==> src/rtl/mouse_pkg.sv <==
// Shared definitions for the mouse position tracker:
// status byte layout, FSM encoding and default screen limits.
package mouse_pkg;

    localparam int BTN_L = 0;
    localparam int BTN_R = 1;
    localparam int BTN_M = 2;
    localparam int XSIGN = 4;
    localparam int YSIGN = 5;
    localparam int XOVF  = 6;
    localparam int YOVF  = 7;

    localparam int VGA_W = 160;
    localparam int VGA_H = 120;

    localparam logic [7:0] STATUS_RST = 8'h08;

    typedef enum logic [1:0] {
        IDLE    = 2'd0,
        ACCUM   = 2'd1,
        CLAMP   = 2'd2,
        PUBLISH = 2'd3
    } state_t;

endpackage

==> src/rtl/mouse_axis_accum.sv <==
// One tracker axis: scale and add the packet delta, then clamp or wrap.
// The position register doubles as the published output.
module mouse_axis_accum
    import mouse_pkg::*;
#(
    parameter int WIDTH  = 8,
    parameter int MAX    = 159,
    parameter int INIT   = 0,
    parameter int WRAP   = 0,
    parameter int SHIFT  = 0,
    parameter int INVERT = 0
) (
    input  logic             clk,
    input  logic             rst_n,
    input  logic             acc_en,
    input  logic             clamp_en,
    input  logic [8:0]       delta,
    input  logic             zero,
    output logic [WIDTH-1:0] pos
);

    localparam int SW = ((WIDTH > 9) ? WIDTH : 9) + 2;
    localparam logic signed [SW-1:0] MAX_S  = SW'(MAX);
    localparam logic [WIDTH-1:0]     MAX_W  = WIDTH'(MAX);
    localparam logic [WIDTH-1:0]     INIT_W = WIDTH'(INIT);

    logic signed [SW-1:0] d_ext;
    logic signed [SW-1:0] d_sh;
    logic signed [SW-1:0] pos_ext;
    logic signed [SW-1:0] sum_d;
    logic signed [SW-1:0] sum_q;
    logic [WIDTH-1:0]     clamp_d;

    always_comb begin
        d_ext   = {{(SW-9){delta[8]}}, delta};
        d_sh    = zero ? '0 : (d_ext >>> SHIFT);
        pos_ext = {{(SW-WIDTH){1'b0}}, pos};
        sum_d   = (INVERT != 0) ? (pos_ext - d_sh) : (pos_ext + d_sh);
    end

    // Wrap keeps the two's complement low bits, so negative sums wrap too.
    always_comb begin
        clamp_d = sum_q[WIDTH-1:0];
        if (WRAP == 0) begin
            if (sum_q[SW-1])
                clamp_d = '0;
            else if (sum_q > MAX_S)
                clamp_d = MAX_W;
        end
    end

    always_ff @(posedge clk or negedge rst_n) begin
        if (!rst_n) begin
            sum_q <= '0;
            pos   <= INIT_W;
        end else begin
            if (acc_en)
                sum_q <= sum_d;
            if (clamp_en)
                pos <= clamp_d;
        end
    end

endmodule

==> src/rtl/mouse_position_tracker.sv <==
// Turns decoded PS/2 packets into absolute X/Y/Z with button edge
// pulses and an overflow counter, behind valid/ready handshakes.
module mouse_position_tracker
    import mouse_pkg::*;
#(
    parameter int X_WIDTH    = 8,
    parameter int Y_WIDTH    = 8,
    parameter int Z_WIDTH    = 8,
    parameter int X_MAX      = VGA_W - 1,
    parameter int Y_MAX      = VGA_H - 1,
    parameter int Z_MAX      = 255,
    parameter int X_INIT     = VGA_W / 2,
    parameter int Y_INIT     = VGA_H / 2,
    parameter int SENS_SHIFT = 0,
    parameter int Y_INVERT   = 1,
    parameter int Z_WRAP     = 0
) (
    input  logic               CLK,
    input  logic               RESET,
    input  logic               PKT_VALID,
    output logic               PKT_READY,
    input  logic [7:0]         PKT_STATUS,
    input  logic [7:0]         PKT_DX,
    input  logic [7:0]         PKT_DY,
    input  logic [7:0]         PKT_DZ,
    output logic [X_WIDTH-1:0] MOUSE_X,
    output logic [Y_WIDTH-1:0] MOUSE_Y,
    output logic [Z_WIDTH-1:0] MOUSE_Z,
    output logic [7:0]         MOUSE_STATUS,
    output logic               POS_VALID,
    input  logic               POS_READY,
    output logic [2:0]         BTN_PRESS,
    output logic [2:0]         BTN_RELEASE,
    output logic [7:0]         OVF_COUNT
);

    state_t     state;
    logic [7:0] st_q;
    logic [7:0] dx_q;
    logic [7:0] dy_q;
    logic [7:0] dz_q;
    logic       acc_en;
    logic       clamp_en;
    logic [2:0] btn_new;
    logic [2:0] btn_old;

    assign acc_en   = (state == ACCUM);
    assign clamp_en = (state == CLAMP);
    assign btn_new  = st_q[BTN_M:BTN_L];
    assign btn_old  = MOUSE_STATUS[BTN_M:BTN_L];

    mouse_axis_accum #(
        .WIDTH (X_WIDTH),
        .MAX   (X_MAX),
        .INIT  (X_INIT),
        .WRAP  (0),
        .SHIFT (SENS_SHIFT),
        .INVERT(0)
    ) u_x (
        .clk     (CLK),
        .rst_n   (RESET),
        .acc_en  (acc_en),
        .clamp_en(clamp_en),
        .delta   ({st_q[XSIGN], dx_q}),
        .zero    (st_q[XOVF]),
        .pos     (MOUSE_X)
    );

    mouse_axis_accum #(
        .WIDTH (Y_WIDTH),
        .MAX   (Y_MAX),
        .INIT  (Y_INIT),
        .WRAP  (0),
        .SHIFT (SENS_SHIFT),
        .INVERT(Y_INVERT)
    ) u_y (
        .clk     (CLK),
        .rst_n   (RESET),
        .acc_en  (acc_en),
        .clamp_en(clamp_en),
        .delta   ({st_q[YSIGN], dy_q}),
        .zero    (st_q[YOVF]),
        .pos     (MOUSE_Y)
    );

    // Wheel delta is a plain signed byte and is never scaled.
    mouse_axis_accum #(
        .WIDTH (Z_WIDTH),
        .MAX   (Z_MAX),
        .INIT  (0),
        .WRAP  (Z_WRAP),
        .SHIFT (0),
        .INVERT(0)
    ) u_z (
        .clk     (CLK),
        .rst_n   (RESET),
        .acc_en  (acc_en),
        .clamp_en(clamp_en),
        .delta   ({dz_q[7], dz_q}),
        .zero    (1'b0),
        .pos     (MOUSE_Z)
    );

    always_ff @(posedge CLK or negedge RESET) begin
        if (!RESET) begin
            state        <= IDLE;
            PKT_READY    <= 1'b1;
            st_q         <= STATUS_RST;
            dx_q         <= '0;
            dy_q         <= '0;
            dz_q         <= '0;
            MOUSE_STATUS <= STATUS_RST;
            POS_VALID    <= 1'b0;
            BTN_PRESS    <= '0;
            BTN_RELEASE  <= '0;
            OVF_COUNT    <= '0;
        end else begin
            BTN_PRESS   <= '0;
            BTN_RELEASE <= '0;
            unique case (state)
                IDLE: begin
                    if (PKT_VALID) begin
                        st_q      <= PKT_STATUS;
                        dx_q      <= PKT_DX;
                        dy_q      <= PKT_DY;
                        dz_q      <= PKT_DZ;
                        PKT_READY <= 1'b0;
                        state     <= ACCUM;
                    end
                end
                ACCUM: begin
                    state <= CLAMP;
                end
                CLAMP: begin
                    MOUSE_STATUS <= st_q;
                    BTN_PRESS    <= btn_new & ~btn_old;
                    BTN_RELEASE  <= ~btn_new & btn_old;
                    POS_VALID    <= 1'b1;
                    if ((st_q[XOVF] | st_q[YOVF]) && (OVF_COUNT != 8'hFF))
                        OVF_COUNT <= OVF_COUNT + 8'd1;
                    state <= PUBLISH;
                end
                PUBLISH: begin
                    if (POS_READY) begin
                        POS_VALID <= 1'b0;
                        PKT_READY <= 1'b1;
                        state     <= IDLE;
                    end
                end
                default: state <= IDLE;
            endcase
        end
    end

endmodule
==> config.mk <==
export PLATFORM = ihp-sg13g2
export DESIGN_NAME = mouse_position_tracker
export DESIGN_NICKNAME = d
export VERILOG_FILES = /design/src/rtl/mouse_pkg.sv /design/src/rtl/mouse_axis_accum.sv /design/src/rtl/mouse_position_tracker.sv
export SDC_FILE = /design/constraint.sdc
export NUM_CORES = 1
export LEC_CHECK = 0
export BUFFER_PORTS_ARGS = -buffer_cell sg13g2_buf_4
export CAP_MARGIN = 20
export CORE_ASPECT_RATIO = 1.1
export CORE_UTILIZATION = 63
export DETAILED_ROUTE_END_ITERATION = 8
export PLACE_DENSITY = 0.95
export SLEW_MARGIN = 20
export SYNTH_ARGS = -nofsm -noshare
export SYNTH_HDL_FRONTEND = slang
export SYNTH_SLANG_ARGS = --single-unit
==> constraint.sdc <==
create_clock -name CLK -period 2.2 [get_ports CLK]
set_input_delay 0.55 -clock CLK [delete_from_list [all_inputs] [get_ports CLK]]
set_output_delay 0.55 -clock CLK [all_outputs]
set_load 0.02 [all_outputs]
Word-level counts from Yosys, hierarchy flattened

Cells that the tools add are included.

Register bits: 115
Latch bits: 0
Memory bits (writable): 0
ROM bits: 0
Bits of input ports: 36
Output and inout bits: 48
Logic and storage cells: 62
Memories: 0

$add $sub $neg: 4
$mul: 0
Divide/modulo/power cells: 0
$lt $le $gt $ge: 3
Equal/unequal tests: 6
Shift operators: 0
Muxes and demuxes: 18
Bitwise logic cells: 5
Reductions and logical operators: 9

Operator list:

| cell                                                            | number |
|---|---|
| two-way mux 8 bit                                               | 6 |
| greater-than comparator 11 x 9 -> 1 bit (second input constant) | 2 |
| two-way mux 11 bit                                              | 2 |
| adder 9 x 11 -> 11 bit                                          | 1 |
| greater-than comparator 11 x 8 -> 1 bit (second input constant) | 1 |
| subtractor 9 x 11 -> 11 bit                                     | 1 |
| adder 9 x 8 -> 10 bit                                           | 1 |
| adder 8 x 1 -> 8 bit (second input constant)                    | 1 |
| != test 8 bit (second input constant)                           | 1 |
| case mux 2 bit (4 select lines)                                 | 1 |
| AND reduction 2 bit                                             | 4 |
| AND 3 bit                                                       | 2 |
| two-way mux 3 bit                                               | 2 |
| inverter 3 bit                                                  | 2 |
| equality test 2 bit (second input constant)                     | 2 |
| two-way mux 2 bit                                               | 2 |
| != test 2 bit (second input constant)                           | 2 |
| case mux 1 bit (2 select lines)                                 | 2 |
| nonzero test 2 bit                                              | 2 |
| two-way mux 1 bit                                               | 3 |
| AND reduction 3 bit                                             | 1 |
| equality test 2 x 1 -> 1 bit (second input constant)            | 1 |
| zero test 2 bit                                                 | 1 |
| logical AND 1 bit                                               | 1 |
| bitwise OR 1 bit                                                | 1 |

Longest topological paths before layout

Word-level depth: 3
Depth in mapped cells: 9

Modules after synthesis

A second synthesis with hierarchy kept.

Cells, all modules: 668
Area, all modules: 11176.4 um^2

By module, submodules not included:

| module                  | times used | cells each | area each (um^2) | seq. area each (um^2) |
|---|---|---|---|---|
| mouse_position_tracker  | 1          | 170        | 4174.9           | 2841.4 |
| mouse_axis_accum at u_z | 1          | 170        | 2389.5           | 881.8 |
| mouse_axis_accum at u_y | 1          | 169        | 2364.0           | 832.8 |
| mouse_axis_accum at u_x | 1          | 159        | 2248.0           | 881.8 |

Worst setup path after synthesis

No wires, ideal clock.

Path type: input to register
From: input port PKT_VALID
To: register st_q[6]
Library setup time: 0.122 ns
Arrival time: 1.279 ns
Path slack: 0.799 ns
Stages on the path: 5
Path buffers: 2
Cells stage by stage: nor2b_1 -> nor2b_1 -> buf_1 -> buf_1 -> mux2_1

Cells in the longest elaborated chain, start to end: 1

RTL lines:

| item                          | line                          | text |
|---|---|---|
| from (decl)                   | mouse_position_tracker.sv:20  | `input logic PKT_VALID,` |
| AND reduction 2 bit (no line) | n/a                           |  |
| to (signal assigned)          | mouse_position_tracker.sv:108 | `st_q <= STATUS_RST;` |
| to (signal assigned)          | mouse_position_tracker.sv:123 | `st_q <= PKT_STATUS;` |
| to (decl)                     | mouse_position_tracker.sv:38  | `logic [7:0] st_q;` |

Every way passes these cells.
A chain may end at the register's enable or synchronous reset.

Worst setup path in the final report

From: register u_y.pos[5]
To: output port MOUSE_Y[5]

RTL lines:

| item                   | line                         | text |
|---|---|---|
| from (decl)            | mouse_axis_accum.sv:19       | `output logic [WIDTH-1:0] pos` |
| from (signal assigned) | mouse_axis_accum.sv:60       | `pos <= clamp_d;` |
| to (decl)              | mouse_position_tracker.sv:27 | `output logic [Y_WIDTH-1:0] MOUSE_Y,` |

No word-level cell between the ends.

==> results.toml <==
[final_layout]
multi_input_area_um2 = 4840
area_growth_pct = 14.4
diodes = 0
final_layout_size_suffix_gt1_share_pct = 13.6
final_cell_mix = "dfrbpq_1 (111), o21ai_1 (84), buf_4 (83)"
nFillCells = 719
final_common_cell = "dfrbpq_1"
register_area_um2 = 5440
fin_cells = 782
fin_util_pct = 73.5
nNetsFinal = 819

[floorplanning]
die_area_um2 = 27800
die_x_um = 160
start_util_pct = 64.3
core_um2 = 17000
pin_count = 84
n_tap_cell = 0
dieHeight_um = 173
std_cell_rows = 36

[cts]
cts_setup_buffers = 0
path_clk_slew_ns = 0.04
root_buffer = "buf_4"
hold_buffers = 0
cts_tree = "done"
cts_buffer_depth = 2
numCtsBuffers = 17
clkSinkCount = 111
htreeDepth = 4
cts_resized = 0
worstSkewPairLatency_ns = 0.35

[synth]
syn_inst = 671
ys_seq_area_share_pct = 49.8
syn_area_um2 = 10900
synth.distinct_cells = 36
synth_seq_cells = 111
yosysWarnings = 1
synth_nets = 707
syn_area_per_cell_um2 = 16.3

[drt]
metal2_length_um = 11300
drc = 0
dr.pass1.iters = 5
first_iter_violations = 523
wl_per_cell_um = 26.8
drt_wl_total_um = 21000
viasPerCell = 6.75
wl_metal4_um = 1100
top_layer = "Metal5"
ant_nets = 0
vias = 5278
wl_metal3_um = 8510

[outcome]
violations = "max-fanout violations"
status = "finished with violations"

[global_route]
grtUsageTotal_pct = 10.3
grt_pass1_vias = 5177
antenna_found_initial = 0
grt_max_degree = 17
overflow = 0
grt_pass1_wl_um = 33800

[sta]
hold_viol = 0
maxSlewViolCount = 0
setup_violations = 0
timing.slew.headroom_pct = 85.9
skew_ns = 0.00791
fmax_mhz = 672
post-route-period-util_pct = 67.6
fin_crit_ns = 1.49
setup_tns_ns = 0
rsz0062_at_grt = "false"
worst_pin_slew_ns = 0.355
drv_fanout = 1

[worst_setup_path]
worstPathArrival_ns = 0.94
r2r_slack_ns = 0.72
crit_path_cell_trace = "buf_1, inv_1, buf_4"
crit_type = "register to output pin"
r2r-end = "u_y.sum_q[9]$_DFFE_PN0P_"
critPathMaxFanout = 7
crit_slowest_cell = "dfrbpq_1"
cp-startpoint = "u_y.pos[5]$_DFFE_PN1P_"
crit_required_ns = 1.65
critPathMaxStageDelay_ns = 0.22
crit_path_start_kind = "register"
end_kind = "output pin"
rr_startpoint = "u_y.pos[4]$_DFFE_PN1P_"
reg2reg_depth = 8

[place]
place_inst = 764
post-dp-hpwl_um = 16600
portBuffers = 82
gp_congestion = 0.508

[pwr]
power_uw = 9370
p_per_area_nw_per_um2 = 751
ir_worst_vdd_v = 0.00862
leakagePower_uw = 0.373

[job]
maxCapViolations = 0

[hold_path]
min_from = "u_z.sum_q[6]$_DFFE_PN0P_"
hold_path_depth = 2
hp-class = "register to register"
holdPathEnd = "u_z.sum_q[6]$_DFFE_PN0P_"
[final cells by class]
cell class / count / share of cell area, %
Sequential cell: 111 / 43.5
Multi-Input combinational cell: 479 / 38.8
Timing Repair Buffer: 145 / 13.2
Clock buffer: 17 / 3.14
Inverter: 28 / 1.23
Tie cell: 1 / 0.0581
Clock inverter: 1 / 0.0436
[worst max-delay path, delay by kind of cell, from the launching register on]
family,cells,cell delay (ns)
buffers and inverters,3,0.38
DFF,1,0.22
[how the worst max path moves through the flow]
stage	depth (start not counted)	slack [ns]	end
after floorplan	5	0.80	st_q[6]$_DFFE_PN0P_
after global routing	8	0.61	u_y.sum_q[9]$_DFFE_PN0P_
final	3	0.71	MOUSE_Y[5]
after CTS	3	0.71	MOUSE_Y[5]
after global placement	7	0.49	dy_q[3]$_DFFE_PN0P_
after detailed placement	7	0.43	dy_q[3]$_DFFE_PN0P_
[flip-flops by register name, indices dropped and copies added (netlist names)]
name and count:
st_q 8, MOUSE_STATUS 8, u_z.pos 8, BTN_PRESS 3, u_x.sum_q 10, u_z.sum_q 10, dz_q 8, OVF_COUNT 8
POS_VALID 1, u_y.pos 7, PKT_READY 1, dy_q 8, state 2, u_y.sum_q 10, BTN_RELEASE 3, u_x.pos 8
dx_q 8
[cell usage after synthesis, drive strengths merged]
library cell	count	area share (%)
nor3	28	2.3
and3	12	1.4
tielo	1	0.067
mux2	25	4.2
nand2	70	4.7
a21o	22	2.6
and2	11	0.91
a22oi	11	1.1
or4	3	0.40
nor2	49	3.3
inv	28	1.4
xor2	9	1.2
nand4	14	1.4
xnor2	29	3.9
a221oi	10	1.3
dfrbpq	111	50
nand3	23	1.9
or2	8	0.68
a21oi	30	2.5
nand3b	3	0.35
buf	52	4.3
nor4	6	0.60
or3	1	0.12
o21ai	84	7.0
nor2b	20	1.7
nand2b	11	0.91
[power breakdown]
group | internal [µW] | switching [µW]
combinational | 1650 | 2070
sequential | 4030 | 614
clock | 551 | 461
total | 6230 | 3140
[metrics by stage]
| step | setup WS [ns] | instance area [µm²] | hold WS, ns |
|---|---|---|---|
| after detailed placement | 0.425 | 12100 | 0.277 |
| after global routing | 0.607 | 12500 | 0.296 |
| after floorplan | 0.799 | 10900 | 0.262 |
| final | 0.713 | 12500 | 0.286 |
| after global placement | 0.494 | 12100 | 0.271 |
| after CTS | 0.707 | 12500 | 0.287 |
[cell families (layout without fill, tap and decap cells)]
kind of cell / Yosys count / after routing / share of synthesized area, %
DFF: 111 / 111 / 49.8
buffers and inverters: 80 / 191 / 5.70
xor gates and xnor gates: 38 / 38 / 5.06
other: 1 / 1 / 0.0665
AOI/OAI and AO/OA: 157 / 157 / 14.5
and+or+nand+nor: 259 / 259 / 20.7
muxes: 25 / 25 / 4.16
[metal layers]
layer | track usage [%] | up-vias
Metal5 | 0 | -
Metal4 | 0.274 | 3
Metal3 | 14.1 | 218
Metal2 | 28.4 | 2445
Metal1 | - | 2612
No activity file was read; power rests on OpenSTA's default activity.
